===== config.mk =====
export PLATFORM = ihp-sg13g2
export DESIGN_NAME = ndma_src_reader
export DESIGN_NICKNAME = d
export VERILOG_FILES = /design/src/rtl/ndma_pkg.sv /design/src/rtl/ndma_src_reader.sv
export SDC_FILE = /design/constraint.sdc
export NUM_CORES = 1
export LEC_CHECK = 0
export BUFFER_PORTS_ARGS = -buffer_cell sg13g2_buf_2
export CAP_MARGIN = 30
export CORE_ASPECT_RATIO = 1.5
export CORE_MARGIN = 20
export CORE_UTILIZATION = 36
export CTS_BUF_LIST = sg13g2_buf_8
export CTS_CLUSTER_DIAMETER = 50
export DETAILED_ROUTE_END_ITERATION = 16
export PLACE_DENSITY = 0.61
export SLEW_MARGIN = 20
export SYNTH_ARGS = -nofsm -noshare
export SYNTH_HDL_FRONTEND = slang
export SYNTH_SLANG_ARGS = --single-unit

===== constraint.sdc =====
create_clock -name clk_i -period 1.3 [get_ports clk_i]
set_clock_uncertainty 0.1 [all_clocks]
set_input_delay 0.065 -clock clk_i [delete_from_list [all_inputs] [get_ports clk_i]]
set_output_delay 0.065 -clock clk_i [all_outputs]
set_load 0.01 [all_outputs]

===== src/rtl/ndma_pkg.sv =====
// NanoDMA shared definitions.
//   ndma_rd_state_e : source read engine FSM states.
//   ndma_align      : byte stride and address alignment mask for a given data width.
package ndma_pkg;

  typedef enum logic [1:0] {
    StIdle,
    StIssue,
    StDrain,
    StFinish
  } ndma_rd_state_e;

  typedef struct packed {
    logic [63:0] stride;
    logic [63:0] mask;
  } ndma_align_t;

  // Bytes per word and the mask that clears the sub-word address bits.
  function automatic ndma_align_t ndma_align(input int unsigned data_width);
    ndma_align_t a;
    a.stride = 64'(data_width / 8);
    a.mask   = ~(a.stride - 64'd1);
    return a;
  endfunction

endpackage


===== src/rtl/ndma_src_reader.sv =====
// NanoDMA source-side read engine.
// On an accepted start it issues word-aligned OBI reads from the source address and pushes
// every returned word straight into the DMA data FIFO. New requests are only raised while the
// number of granted-but-unanswered reads is below both MaxOutstanding and the FIFO free space,
// so returned data can never overflow the FIFO.
//
// Ports:
//   clk_i, rst_i           clock, synchronous active-high reset
//   start_i                one-cycle start command (ignored unless idle)
//   src_addr_i, len_i      source byte address and length in words, sampled on start
//   busy_o, done_o, err_o  status: busy span, one-cycle completion pulse, sticky response error
//   obi_*                  OBI read master (A and R channels)
//   fifo_free_i            free slots of the downstream FIFO
//   fifo_push_o, fifo_data_o  FIFO push strobe and data
module ndma_src_reader
  import ndma_pkg::*;
#(
  parameter int unsigned DataWidth      = 32,
  parameter int unsigned AddrWidth      = 32,
  parameter int unsigned MaxTxSize      = 256,
  parameter int unsigned MaxOutstanding = 2,
  parameter int unsigned FifoDepth      = 4,
  parameter int unsigned LenW           = $clog2(MaxTxSize) + 1,
  parameter int unsigned FreeW          = $clog2(FifoDepth) + 1
) (
  input  logic                   clk_i,
  input  logic                   rst_i,
  input  logic                   start_i,
  input  logic [AddrWidth-1:0]   src_addr_i,
  input  logic [LenW-1:0]        len_i,
  output logic                   busy_o,
  output logic                   done_o,
  output logic                   err_o,
  output logic                   obi_req_o,
  input  logic                   obi_gnt_i,
  output logic [AddrWidth-1:0]   obi_addr_o,
  output logic                   obi_we_o,
  output logic [DataWidth/8-1:0] obi_be_o,
  input  logic                   obi_rvalid_i,
  input  logic [DataWidth-1:0]   obi_rdata_i,
  input  logic                   obi_err_i,
  input  logic [FreeW-1:0]       fifo_free_i,
  output logic                   fifo_push_o,
  output logic [DataWidth-1:0]   fifo_data_o
);

  localparam int unsigned OutW = $clog2(MaxOutstanding + 1);
  localparam ndma_align_t Align = ndma_align(DataWidth);
  localparam logic [AddrWidth-1:0] Stride    = Align.stride[AddrWidth-1:0];
  localparam logic [AddrWidth-1:0] AlignMask = Align.mask[AddrWidth-1:0];

  ndma_rd_state_e       state_q;
  logic [AddrWidth-1:0] addr_q;
  logic [LenW-1:0]      remaining_q;
  logic [OutW-1:0]      outstanding_q;
  logic                 hold_q;   // request raised but not yet granted
  logic                 done_q;
  logic                 err_q;

  logic credit_ok;
  logic req;
  logic grant;

  // Credit is only consulted when raising; once raised, hold_q keeps the request up until
  // granted no matter how the credit inputs move.
  assign credit_ok = (32'(outstanding_q) < MaxOutstanding) &&
                     (32'(outstanding_q) < 32'(fifo_free_i));
  assign req       = hold_q | ((state_q == StIssue) && (remaining_q != '0) && credit_ok);
  assign grant     = req & obi_gnt_i;

  always_ff @(posedge clk_i) begin
    if (rst_i) begin
      state_q       <= StIdle;
      addr_q        <= '0;
      remaining_q   <= '0;
      outstanding_q <= '0;
      hold_q        <= 1'b0;
      done_q        <= 1'b0;
      err_q         <= 1'b0;
    end else begin
      done_q <= 1'b0;

      // A grant and a response in the same cycle cancel out.
      case ({grant, obi_rvalid_i})
        2'b10:   outstanding_q <= outstanding_q + OutW'(1);
        2'b01:   outstanding_q <= outstanding_q - OutW'(1);
        default: outstanding_q <= outstanding_q;
      endcase

      // Errored responses still land in the FIFO; only the sticky flag records them.
      if (obi_rvalid_i && obi_err_i) begin
        err_q <= 1'b1;
      end

      case (state_q)
        StIdle: begin
          if (start_i) begin
            err_q <= 1'b0;
            if (len_i == '0) begin
              state_q <= StFinish;
              done_q  <= 1'b1;
            end else begin
              addr_q      <= src_addr_i & AlignMask;
              remaining_q <= len_i;
              state_q     <= StIssue;
            end
          end
        end
        StIssue: begin
          if (grant) begin
            addr_q      <= addr_q + Stride;
            remaining_q <= remaining_q - LenW'(1);
            hold_q      <= 1'b0;
            if (remaining_q == LenW'(1)) begin
              state_q <= StDrain;
            end
          end else if (req) begin
            hold_q <= 1'b1;
          end
        end
        StDrain: begin
          // A response in this cycle means the counter is not really settled yet.
          if ((outstanding_q == '0) && !obi_rvalid_i) begin
            state_q <= StFinish;
            done_q  <= 1'b1;
          end
        end
        StFinish: begin
          state_q <= StIdle;
        end
        default: begin
          state_q <= StIdle;
        end
      endcase
    end
  end

  assign busy_o      = (state_q != StIdle);
  assign done_o      = done_q;
  assign err_o       = err_q;
  assign obi_req_o   = req;
  assign obi_addr_o  = addr_q;
  assign obi_we_o    = 1'b0;
  assign obi_be_o    = '1;
  assign fifo_push_o = obi_rvalid_i;
  assign fifo_data_o = obi_rdata_i;

endmodule


==> impl_results.md, run 1 <==
- Final Cycle Share: 115%
- Hold Path Cell Cnt: 3
- Min Tclk post-route: 1.49 ns
- Max Buffers Root-to-Sink: 2
- Synth area leaders: dfrbpq_1 36%, o21ai_1 8.7%, buf_1 7.1%
- Detail Route Metal3 WL: 6460 um
- Pwr dens: 534 nW/um2
- Library cells used by synthesis: 36
- Final #Nets: 766
- Routability-driven placement congestion ratio: 0.533
- Sink Count: 46
- Post-synthesis sequential area ratio: 35.6%
- Slowest cell on crit path: or4_1
- Die height: 202 um
- WL Metal2: 9600 um
- Setup CP Type: register to register
- Vias in the first global route: 3,984
- Average wire per standard cell: 25.0 um
- Hold crit path type: input port to register
- Final Non-Filler Cells: 689
- Top-count cell post-synth: buf_1
- Setup TNS: -5.29 ns
- Core footprint: 17,100 um2
- Failing checks: negative setup slack
- Ratio of cells with drive above 1 in the final layout: 25.4%
- Max-fanout violation count: 0
- Top_reg_cell synth: dfrbpq_1
- Global-route wire length before repair: 26,500 um
- CTS tree: built
- CP peak stage delay: 0.23 ns
- Via count: 4,010
- Max frequency: 0.671 GHz
- N_taps: 0
- DRC: 0
- Tot Pwr: 4.62 mW
- PnR worst setup slack: -0.190 ns
- All-Layer GR Usage: 7.90%
- Synth Register Bits: 46
- Root Driver: buf_8
- Crit path cell chain: or4_1, nor3_2, or4_1, a21oi_2, buf_8, buf_8, o21ai_1, a21o_1
- Drt via density: 5.82
- Critical path peak fanout: 7
- Initial antenna violation count: 0
- Initial drt markers: 260
- CP Capture Type: register
- # setup viols final: 42
- Die area: 30,000 um2
- Buffers on Ports: 82
- GRT Residual Overflow: 0
- Worst hold slack: 0.0168 ns
- Placed cells: 660
- Final wirelength: 17,200 um
- DPL Wire Length: 14,100 um
- Final core occ: 50.5%
- Cell leakage power: 577 nW
- H-Tree Depth: 3
- Syn-to-layout area delta: 36.6%
- Synth top cells by count: 62 x buf_1, 61 x o21ai_1, 46 x dfrbpq_1
- Largest net degree at the start of global routing: 9
- DRT Pass-1 Iters: 5
- Max-cap viol count: 0
- Area leader, netlist: dfrbpq_1
- Filler cell count: 1,056
- RSZ-0062 raised after global routing: yes
- Max_slew headroom: 90.5%
- Post-Syn Area: 6330 um2
- Final Max Slew Viols: 0
- Initial Util: 36.9%
- Synth warn: 1
- Reg2Reg Depth: 8
- Mapped Cells: 478
- Die width: 148 um
- Area post-placement: 7890 um2
- Clock Latency Late Sink: 0.18 ns
- Worst-Margin Slew: 0.239 ns
- Antenna cells: 0
- Cts bufs inserted: 9
- Ports: 156
- Post-synth top area share: 35.6%
- CP arrival: 1.46 ns
- Fin. Hold Viols: 0
- Worst Setup Start Kind: register
- Reg clk slew, reported paths: 0.03 ns
- ANT nets after route: 0
- Metal4 routed WL: 1150 um
- # rows: 42
- Status: finished with violations
- Pre-CTS setup slack: -0.190 ns
- Worst EP required: 1.27 ns
- VDD IR max: 11.2 mV
- Post-route cell area: 8650 um2
- Mapped Avg Cell Area: 13.2 um2
## path summary, 6_finish.rpt
| kind | startpoint | slack (ns) | endpoint |
|---|---|---|---|
| hold / removal | src_addr_i[17] | 0.02 | obi_addr_o[17] |
| hold reg to reg | err_o | 0.19 | err_o |
| setup / recovery | remaining_q[8] | -0.19 | obi_addr_o[30] |
| setup reg to reg | remaining_q[8] | -0.19 | obi_addr_o[30] |
## power by group
part / switching (mW) / internal, mW
logic: 0.752 / 0.716
clock network: 0.397 / 0.525
registers: 0.0631 / 2.17
total: 1.21 / 3.41
## registers in the layout, indices dropped and copies added (netlist names)
name	cells
done_o	1
err_o	1
hold_q	1
obi_addr_o	30
outstanding_q	2
remaining_q	9
state_q	2
## critical path, delay by kind of cell, from the launching register on
kind / cells / cell delay (ns)
compound gates: 3 / 0.34
simple gates: 3 / 0.53
flops: 1 / 0.18
buf+inv: 2 / 0.22
## per-layer routing
metal | vias up | track usage (%) | share of wire (%)
Metal5 | - | 0 | 0.041
Metal4 | 2 | 0.151 | 6.7
Metal3 | 207 | 10.4 | 38
Metal2 | 1758 | 22.3 | 56
Metal1 | 2043 | - | -
## layout by cell type (no fill, tap or decap), types with 5 or more instances in the layout
cell	synthesis	final
a21oi_1	37	28
a21oi_2	1	10
a221oi_1	13	13
a22oi_1	10	10
and2_1	23	23
and3_1	7	7
buf_1	62	94
buf_16	0	6
buf_2	4	105
buf_8	7	21
dfrbpq_1	46	42
inv_1	20	27
nand2_1	30	27
nand2_2	3	6
nand2b_1	8	8
nand3_1	16	16
nand4_1	11	11
nor2_1	26	24
nor2b_1	6	5
nor3_1	26	20
nor3_2	2	8
nor4_1	10	7
nor4_2	2	5
o21ai_1	61	61
or2_1	16	16
tiehi	1	50
## kinds of logic (layout without fill, tap and decap cells)
| group | Yosys count | in the layout | share of synthesized area (%) |
|---|---|---|---|
| AOI/OAI and AO/OA | 125 | 125 | 19.6 |
| xor gates and xnor gates | 2 | 2 | 0.458 |
| other | 2 | 53 | 0.229 |
| DFF | 46 | 46 | 35.6 |
| buffers and inverters | 99 | 259 | 13.4 |
| muxes | 3 | 3 | 0.860 |
| and+or+nand+nor | 201 | 201 | 29.9 |
## area by class of cell
cell class | count | area, um2 | area share [%]
Inverter | 20 | 109 | 1.26
Clock buffer | 9 | 212 | 2.45
Multi-Input combinational cell | 331 | 3370 | 38.9
Tie cell | 53 | 385 | 4.45
Sequential cell | 46 | 2260 | 26.1
Timing Repair Buffer | 223 | 2280 | 26.4
Clock inverter | 7 | 38.1 | 0.440
## what timing repair did
action,in CTS,in global routing
endpoints found under the setup margin,43,44
resized for setup,20,32
setup buffers,5,6
pin swaps,12,34
hold endpoints to repair,3,0
hold buffers,3,0
Note: power is estimated with default switching activity, not from simulation.
==> run 2, diff against run 1 <==
Settings changed: PLACE_DENSITY 0.61 to unset, PLACE_DENSITY_LB_ADDON set to 0.2.
==> run 2 against run 1 <==
The run still ends with negative setup slack unresolved. Via count hardly changed. Sequential share of layout area up 0.46 points. Critical path type unchanged. Wire length did not move. Register-to-register slack better by 0.05 ns. Critical path depth is the same. First-iteration DRC count rose by 6.5%. Global-route usage grew 0.063 points.
==> impl_results.md, run 2 (synthesis gave the netlist of run 1 again) <==
- Vias in the first global route: 3,948 (was 3,984)
- Routability-driven placement congestion ratio: 0.523 (was 0.533)
- Critical path peak fanout: 4 (was 7)
- H-Tree Depth: 3 (unchanged)
- Largest net degree at the start of global routing: 9 (unchanged)
- Max Buffers Root-to-Sink: 2 (unchanged)
- ANT nets after route: 0 (unchanged)
- Status: finished with violations (unchanged)
- RSZ-0062 raised after global routing: yes (unchanged)
- Global-route wire length before repair: 26,600 um (was 26,500 um)
- Slowest cell on crit path: dfrbpq_2 (was or4_1)
- Cts bufs inserted: 9 (unchanged)
- Commonest non-fill, non-tap cell in the layout: buf_1 (was buf_2)
- Final Max Slew Viols: 0 (unchanged)
- Max-cap viol count: 0 (unchanged)
- Final Cycle Share: 111% (was 115%)
- # rows: 42 (unchanged)
- CP peak stage delay: 0.20 ns (was 0.23 ns)
- CP arrival: 1.38 ns (was 1.46 ns)
- DPL Wire Length: 14,200 um (was 14,100 um)
- Number of flip-flops under the largest register name: 30 (unchanged)
- Failing checks: negative setup slack (unchanged)
- Final wirelength: 17,200 um (unchanged)
- CTS tree: built (unchanged)
- Drt via density: 5.75 (was 5.82)
- Worst Setup Start Kind: register (unchanged)
- VDD IR max: 7.10 mV (was 11.2 mV)
- Max frequency: 0.694 GHz (was 0.671 GHz)
- Antenna cells: 0 (unchanged)
- Die width: 148 um (unchanged)
- Core footprint: 17,100 um2 (unchanged)
- Max-fanout violation count: 0 (unchanged)
- Initial Util: 36.9% (unchanged)
- Ratio of cells with drive above 1 in the final layout: 24.0% (was 25.4%)
- Max_slew headroom: 90.7% (was 90.5%)
- Final core occ: 49.8% (was 50.5%)
- R2r setup slk: -0.14 ns (was -0.19 ns)
- Syn-to-layout area delta: 34.7% (was 36.6%)
- Average wire per standard cell: 24.7 um (was 25.0 um)
- Placed cells: 667 (was 660)
- Root Driver: buf_8 (unchanged)
- Most frequent cells in the layout: 108 x buf_1, 102 x buf_2, 61 x o21ai_1, 50 x tiehi, 38 x dfrbpq_1 (was 105 x buf_2, 94 x buf_1, 61 x o21ai_1, 50 x tiehi, 42 x dfrbpq_1)
- Hold crit path type: input port to register (unchanged)
- Pwr dens: 531 nW/um2 (was 534 nW/um2)
- Initial antenna violation count: 0 (unchanged)
- Clock Latency Late Sink: 0.18 ns (about the same)
- Buffers on Ports: 82 (unchanged)
- Die height: 202 um (unchanged)
- Worst-Margin Slew: 0.234 ns (was 0.239 ns)
- Setup CP Type: register to register (unchanged)
- Min Tclk post-route: 1.44 ns (was 1.49 ns)
- Final #Nets: 774 (was 766)
- Worst EP required: 1.24 ns (was 1.27 ns)
- All-Layer GR Usage: 7.96% (was 7.90%)
- Crit-path leading delay family: simple AND/OR/NAND/NOR gates (unchanged)
- Critical path buffers and inverters: 2 (unchanged)
- GRT Residual Overflow: 0 (unchanged)
- CP Capture Type: register (unchanged)
- Reg clk slew, reported paths: 0.03 ns (about the same)
- Cell leakage power: 569 nW (was 577 nW)
- Initial drt markers: 277 (was 260)
- Fin. Hold Viols: 0 (unchanged)
- N_taps: 0 (unchanged)
- DRC: 0 (unchanged)
- Crit path cell chain: buf_8, nand4_1, nor4_2, buf_2, and2_2, nand3_1, o21ai_1, a221oi_1 (was or4_1, nor3_2, or4_1, a21oi_2, buf_8, buf_8, o21ai_1, a21o_1)
- PnR worst setup slack: -0.140 ns (was -0.190 ns)
- Via count: 4,006 (was 4,010)
- Final Non-Filler Cells: 697 (was 689)
- Die area: 30,000 um2 (unchanged)
- DRT Pass-1 Iters: 5 (unchanged)
- # setup viols final: 42 (unchanged)
- Ports: 156 (unchanged)
- Sink Count: 46 (unchanged)
[run 2: cell types whose count changed in the layout (fill, tap and decap cells not counted), moves of 2 or more]
cell / delta
a21oi_1: +5
a21oi_2: -5
buf_1: +14
buf_16: -4
buf_2: -3
buf_4: +2
buf_8: -2
dfrbpq_1: -4
dfrbpq_2: +4
[run 2: cell type report]
| type | instances | area [um2] |
|---|---|---|
| Sequential cell | 46 | 2270 |
| Inverter | 20 | 109 |
| Timing Repair Buffer | 231 | 2170 |
| Fill cell | 1125 | 8610 |
| Multi-Input combinational cell | 331 | 3350 |
| Tie cell | 53 | 385 |
| Clock inverter | 7 | 38.1 |
| Clock buffer | 9 | 212 |
[run 2: per-stage QoR]
step	worst slack (ns)	hold slack (ns)	power (mW)	setup TNS [ns]	area (um2)
after floorplan	-0.128	0.0857	3.07	-2.40	6870
after global placement	-0.104	0.0300	3.48	-2.26	7900
after detailed placement	-0.136	0.0300	3.50	-3.48	7900
after CTS	-0.107	0.00260	4.49	-2.87	8420
after global routing	-0.215	0.00248	4.76	-6.74	8530
final	-0.140	0.0195	4.53	-3.85	8530
[run 2: worst register-to-register path: cells and delay by family (launching register included)]
kind	cells	stage delay, ns
buffers and inverters	2	0.22
AO/OA/AOI/OAI	2	0.23
AND/OR/NAND/NOR	4	0.55
flip-flops	1	0.20
[run 2: path summary, 6_finish.rpt]
path                          to  cells after the start      startpoint
setup / recovery  obi_addr_o[21]                      8   obi_addr_o[4]
hold / removal    obi_addr_o[22]                      3  src_addr_i[22]
setup reg to reg  obi_addr_o[21]                      8   obi_addr_o[4]
hold reg to reg            err_o                      2           err_o
[run 2: repair_timing]
item                                    4_1_cts  5_1_grt
hold buffers                                  4        0
gates resized for setup                      23       16
hold endpoints to repair                      4        0
setup buffers                                 9        3
endpoints found under the setup margin       42       45
cloned                                        0        0
pin swaps                                    14       17
[run 2: metal layers]
metal / part of all wire (%) / up-vias / track usage (%) / routed length (um)
Metal5: 0 / - / 0 / 0
Metal4: 4.3 / 0 / 0.106 / 747
Metal3: 38 / 127 / 10.6 / 6520
Metal2: 58 / 1823 / 22.5 / 9950
Metal1: - / 2056 / - / -
[run 2: power breakdown]
part / switching [mW] / internal [mW]
combinational: 0.739 / 0.645
sequential: 0.0664 / 2.17
clock: 0.383 / 0.525
==> run 3, diff against run 2 <==
Clock period 1.3 ns to 1.2 ns, I/O delays scaled along.
==> run 3 against run 2 <==
The flow still finishes with violations (negative setup slack). Sequential power rose by 8%. Utilization rose by 2.5 points. Maximum frequency fell by 2.7%. Total power rose by 10%. First-iteration DRC count rose by 12%. Count of clock-buffer cells in the layout did not move. Via count rose by 2.7%. Final cell count rose by 4.7%. Critical path type unchanged. Highest routed layer unchanged.
==> impl_results.md, run 3 (synthesis gave the netlist of run 1 again) <==
- Fin. Hold Viols: 0 (unchanged)
- CTS tree: built (unchanged)
- Failing checks: negative setup slack (unchanged)
- PnR worst setup slack: -0.281 ns (was -0.140 ns)
- Metal4 GRT Util: 0.288% (was 0.106%)
- CP Capture Type: register (unchanged)
- Critical path buffers and inverters: 3 (was 2)
- Die area: 30,000 um2 (unchanged)
- Final Cycle Share: 123% (was 111%)
- # setup viols final: 45 (was 42)
- Max_slew headroom: 90.9% (was 90.7%)
- Critical path peak fanout: 7 (was 4)
- Crit-path leading delay family: compound AO/OA/AOI/OAI gates (was simple AND/OR/NAND/NOR gates)
- Cts bufs inserted: 9 (unchanged)
- DPL Wire Length: 14,100 um (was 14,200 um)
- Sink Count: 46 (unchanged)
- Final Max Slew Viols: 0 (unchanged)
- Reg clk slew, reported paths: 0.03 ns (about the same)
- Hold crit path type: input port to register (unchanged)
- GRT Residual Overflow: 0 (unchanged)
- Worst EP required: 1.13 ns (was 1.24 ns)
- Average wire per standard cell: 24.2 um (was 24.7 um)
- Metal4 routed WL: 831 um (was 747 um)
- Via count: 4,116 (was 4,006)
- Worst-Margin Slew: 0.229 ns (was 0.234 ns)
- Final #Nets: 807 (was 774)
- # rows: 42 (unchanged)
- Pre-CTS setup slack: -0.289 ns (was -0.136 ns)
- Buffers on Ports: 82 (unchanged)
- ANT nets after route: 0 (unchanged)
- N_taps: 0 (unchanged)
- Cell leakage power: 553 nW (was 569 nW)
- Root Driver: buf_8 (unchanged)
- CP peak stage delay: 0.24 ns (was 0.20 ns)
- Status: finished with violations (unchanged)
- Largest net degree at the start of global routing: 9 (unchanged)
- Area post-placement: 8050 um2 (was 7900 um2)
- Initial antenna violation count: 0 (unchanged)
- Number of flip-flops under the largest register name: 30 (unchanged)
- Max Buffers Root-to-Sink: 2 (unchanged)
- Routability-driven placement congestion ratio: 0.526 (was 0.523)
- RSZ-0062 raised after global routing: yes (unchanged)
- Global-route wire length before repair: 27,200 um (was 26,600 um)
- Clock Latency Late Sink: 0.18 ns (about the same)
- Metal2 Use GR: 22.5% (about the same)
- Drt via density: 5.64 (was 5.75)
- Detail Route Metal3 WL: 6740 um (was 6520 um)
- Reg area: 2260 um2 (was 2270 um2)
- Initial drt markers: 311 (was 277)
- Ratio of cells with drive above 1 in the final layout: 25.6% (was 24.0%)
- Area occupied by multi-input gates: 3400 um2 (was 3350 um2)
- Filler cell count: 1,070 (was 1,125)
- Max-cap viol count: 0 (unchanged)
- Final wirelength: 17,600 um (was 17,200 um)
- GRT Max-Usage Layer: Metal2 (unchanged)
- Setup CP Type: register to register (unchanged)
- Post-route cell area: 8960 um2 (was 8530 um2)
- Antenna cells: 0 (unchanged)
- Slowest cell on crit path: or4_1 (was dfrbpq_2)
- DRC: 0 (unchanged)
- VDD IR max: 5.20 mV (was 7.10 mV)
- Initial Util: 36.9% (unchanged)
- Setup TNS: -9.14 ns (was -3.85 ns)
- Ports: 156 (unchanged)
- WL Metal2: 10,100 um (was 9950 um)
- Max frequency: 0.675 GHz (was 0.694 GHz)
- CP arrival: 1.41 ns (was 1.38 ns)
- Die height: 202 um (unchanged)
- Worst Setup Start Kind: register (unchanged)
- Vias in the first global route: 4,098 (was 3,948)
- CP most frequent cell: o21ai_1
- Die width: 148 um (unchanged)
- Metal3 GRT Util: 10.7% (was 10.6%)
- Commonest non-fill, non-tap cell in the layout: buf_1 (unchanged)
- DRT Pass-1 Iters: 4 (was 5)
- Min Tclk post-route: 1.48 ns (was 1.44 ns)
- Most frequent cells in the layout: 129 x buf_1, 104 x buf_2, 61 x o21ai_1, 50 x tiehi, 41 x dfrbpq_1 (was 108 x buf_1, 102 x buf_2, 61 x o21ai_1, 50 x tiehi, 38 x dfrbpq_1)
- Crit path cell chain: nor2b_1, o21ai_1, or4_1, a21oi_2, buf_2, buf_8, buf_1, o21ai_1, a221oi_1 (was buf_8, nand4_1, nor4_2, buf_2, and2_2, nand3_1, o21ai_1, a221oi_1)
- Core footprint: 17,100 um2 (unchanged)
- Final core occ: 52.3% (was 49.8%)
- Pwr dens: 557 nW/um2 (was 531 nW/um2)
- H-Tree Depth: 3 (unchanged)
- R2r setup slk: -0.28 ns (was -0.14 ns)
- All-Layer GR Usage: 8.03% (was 7.96%)
- Syn-to-layout area delta: 41.5% (was 34.7%)
- Max-fanout violation count: 0 (unchanged)
run 3: per-stage QoR:
step | power, mW | instances | hold slack (ns)
after global routing | 5.25 | 730 | 0.00791
final | 4.99 | 730 | 0.0179
after global placement | 3.78 | 683 | 0.0200
after detailed placement | 3.80 | 683 | 0.0200
after floorplan | 3.34 | 529 | 0.0807
after CTS | 4.94 | 720 | 0.00572
run 3: routing by layer:
layer	share of wire (%)	vias to the layer above
Metal2	57	1859
Metal4	4.7	0
Metal1	-	2121
Metal3	38	136
Metal5	0	-
run 3: final timing paths:
path                    startpoint              to  cells after the start
setup reg to reg  outstanding_q[0]  obi_addr_o[19]                      9
setup / recovery  outstanding_q[0]  obi_addr_o[19]                      9
hold / removal      src_addr_i[18]  obi_addr_o[18]                      3
hold reg to reg              err_o           err_o                      2
run 3: layout make-up:
type | instances | share of cell area [%]
multi-input combinational | 331 | 38.0
timing repair buffer | 264 | 28.5
sequential | 46 | 25.2
tie | 53 | 4.29
clock buffer | 9 | 2.37
inverter | 20 | 1.21
clock inverter | 7 | 0.425
run 3: worst min-delay path: stages:
cell and delay [ns]:
buf_2 0.06, o21ai_1 0.08, a221oi_1 0.06
run 3: what timing repair did:
action,4_1_cts,5_1_grt
hold buffers,5,0
setup buffers,18,14
cloned,0,0
setup endpoints to repair,45,46
pin swaps,29,28
endpoints found under the hold margin,5,0
gates resized for setup,36,28
run 3: power by group:
group	internal, mW	switching [mW]	total (mW)
logic	0.745	0.832	1.58
registers	2.35	0.0721	2.42
clock network	0.569	0.425	0.994
total	3.67	1.33	4.99
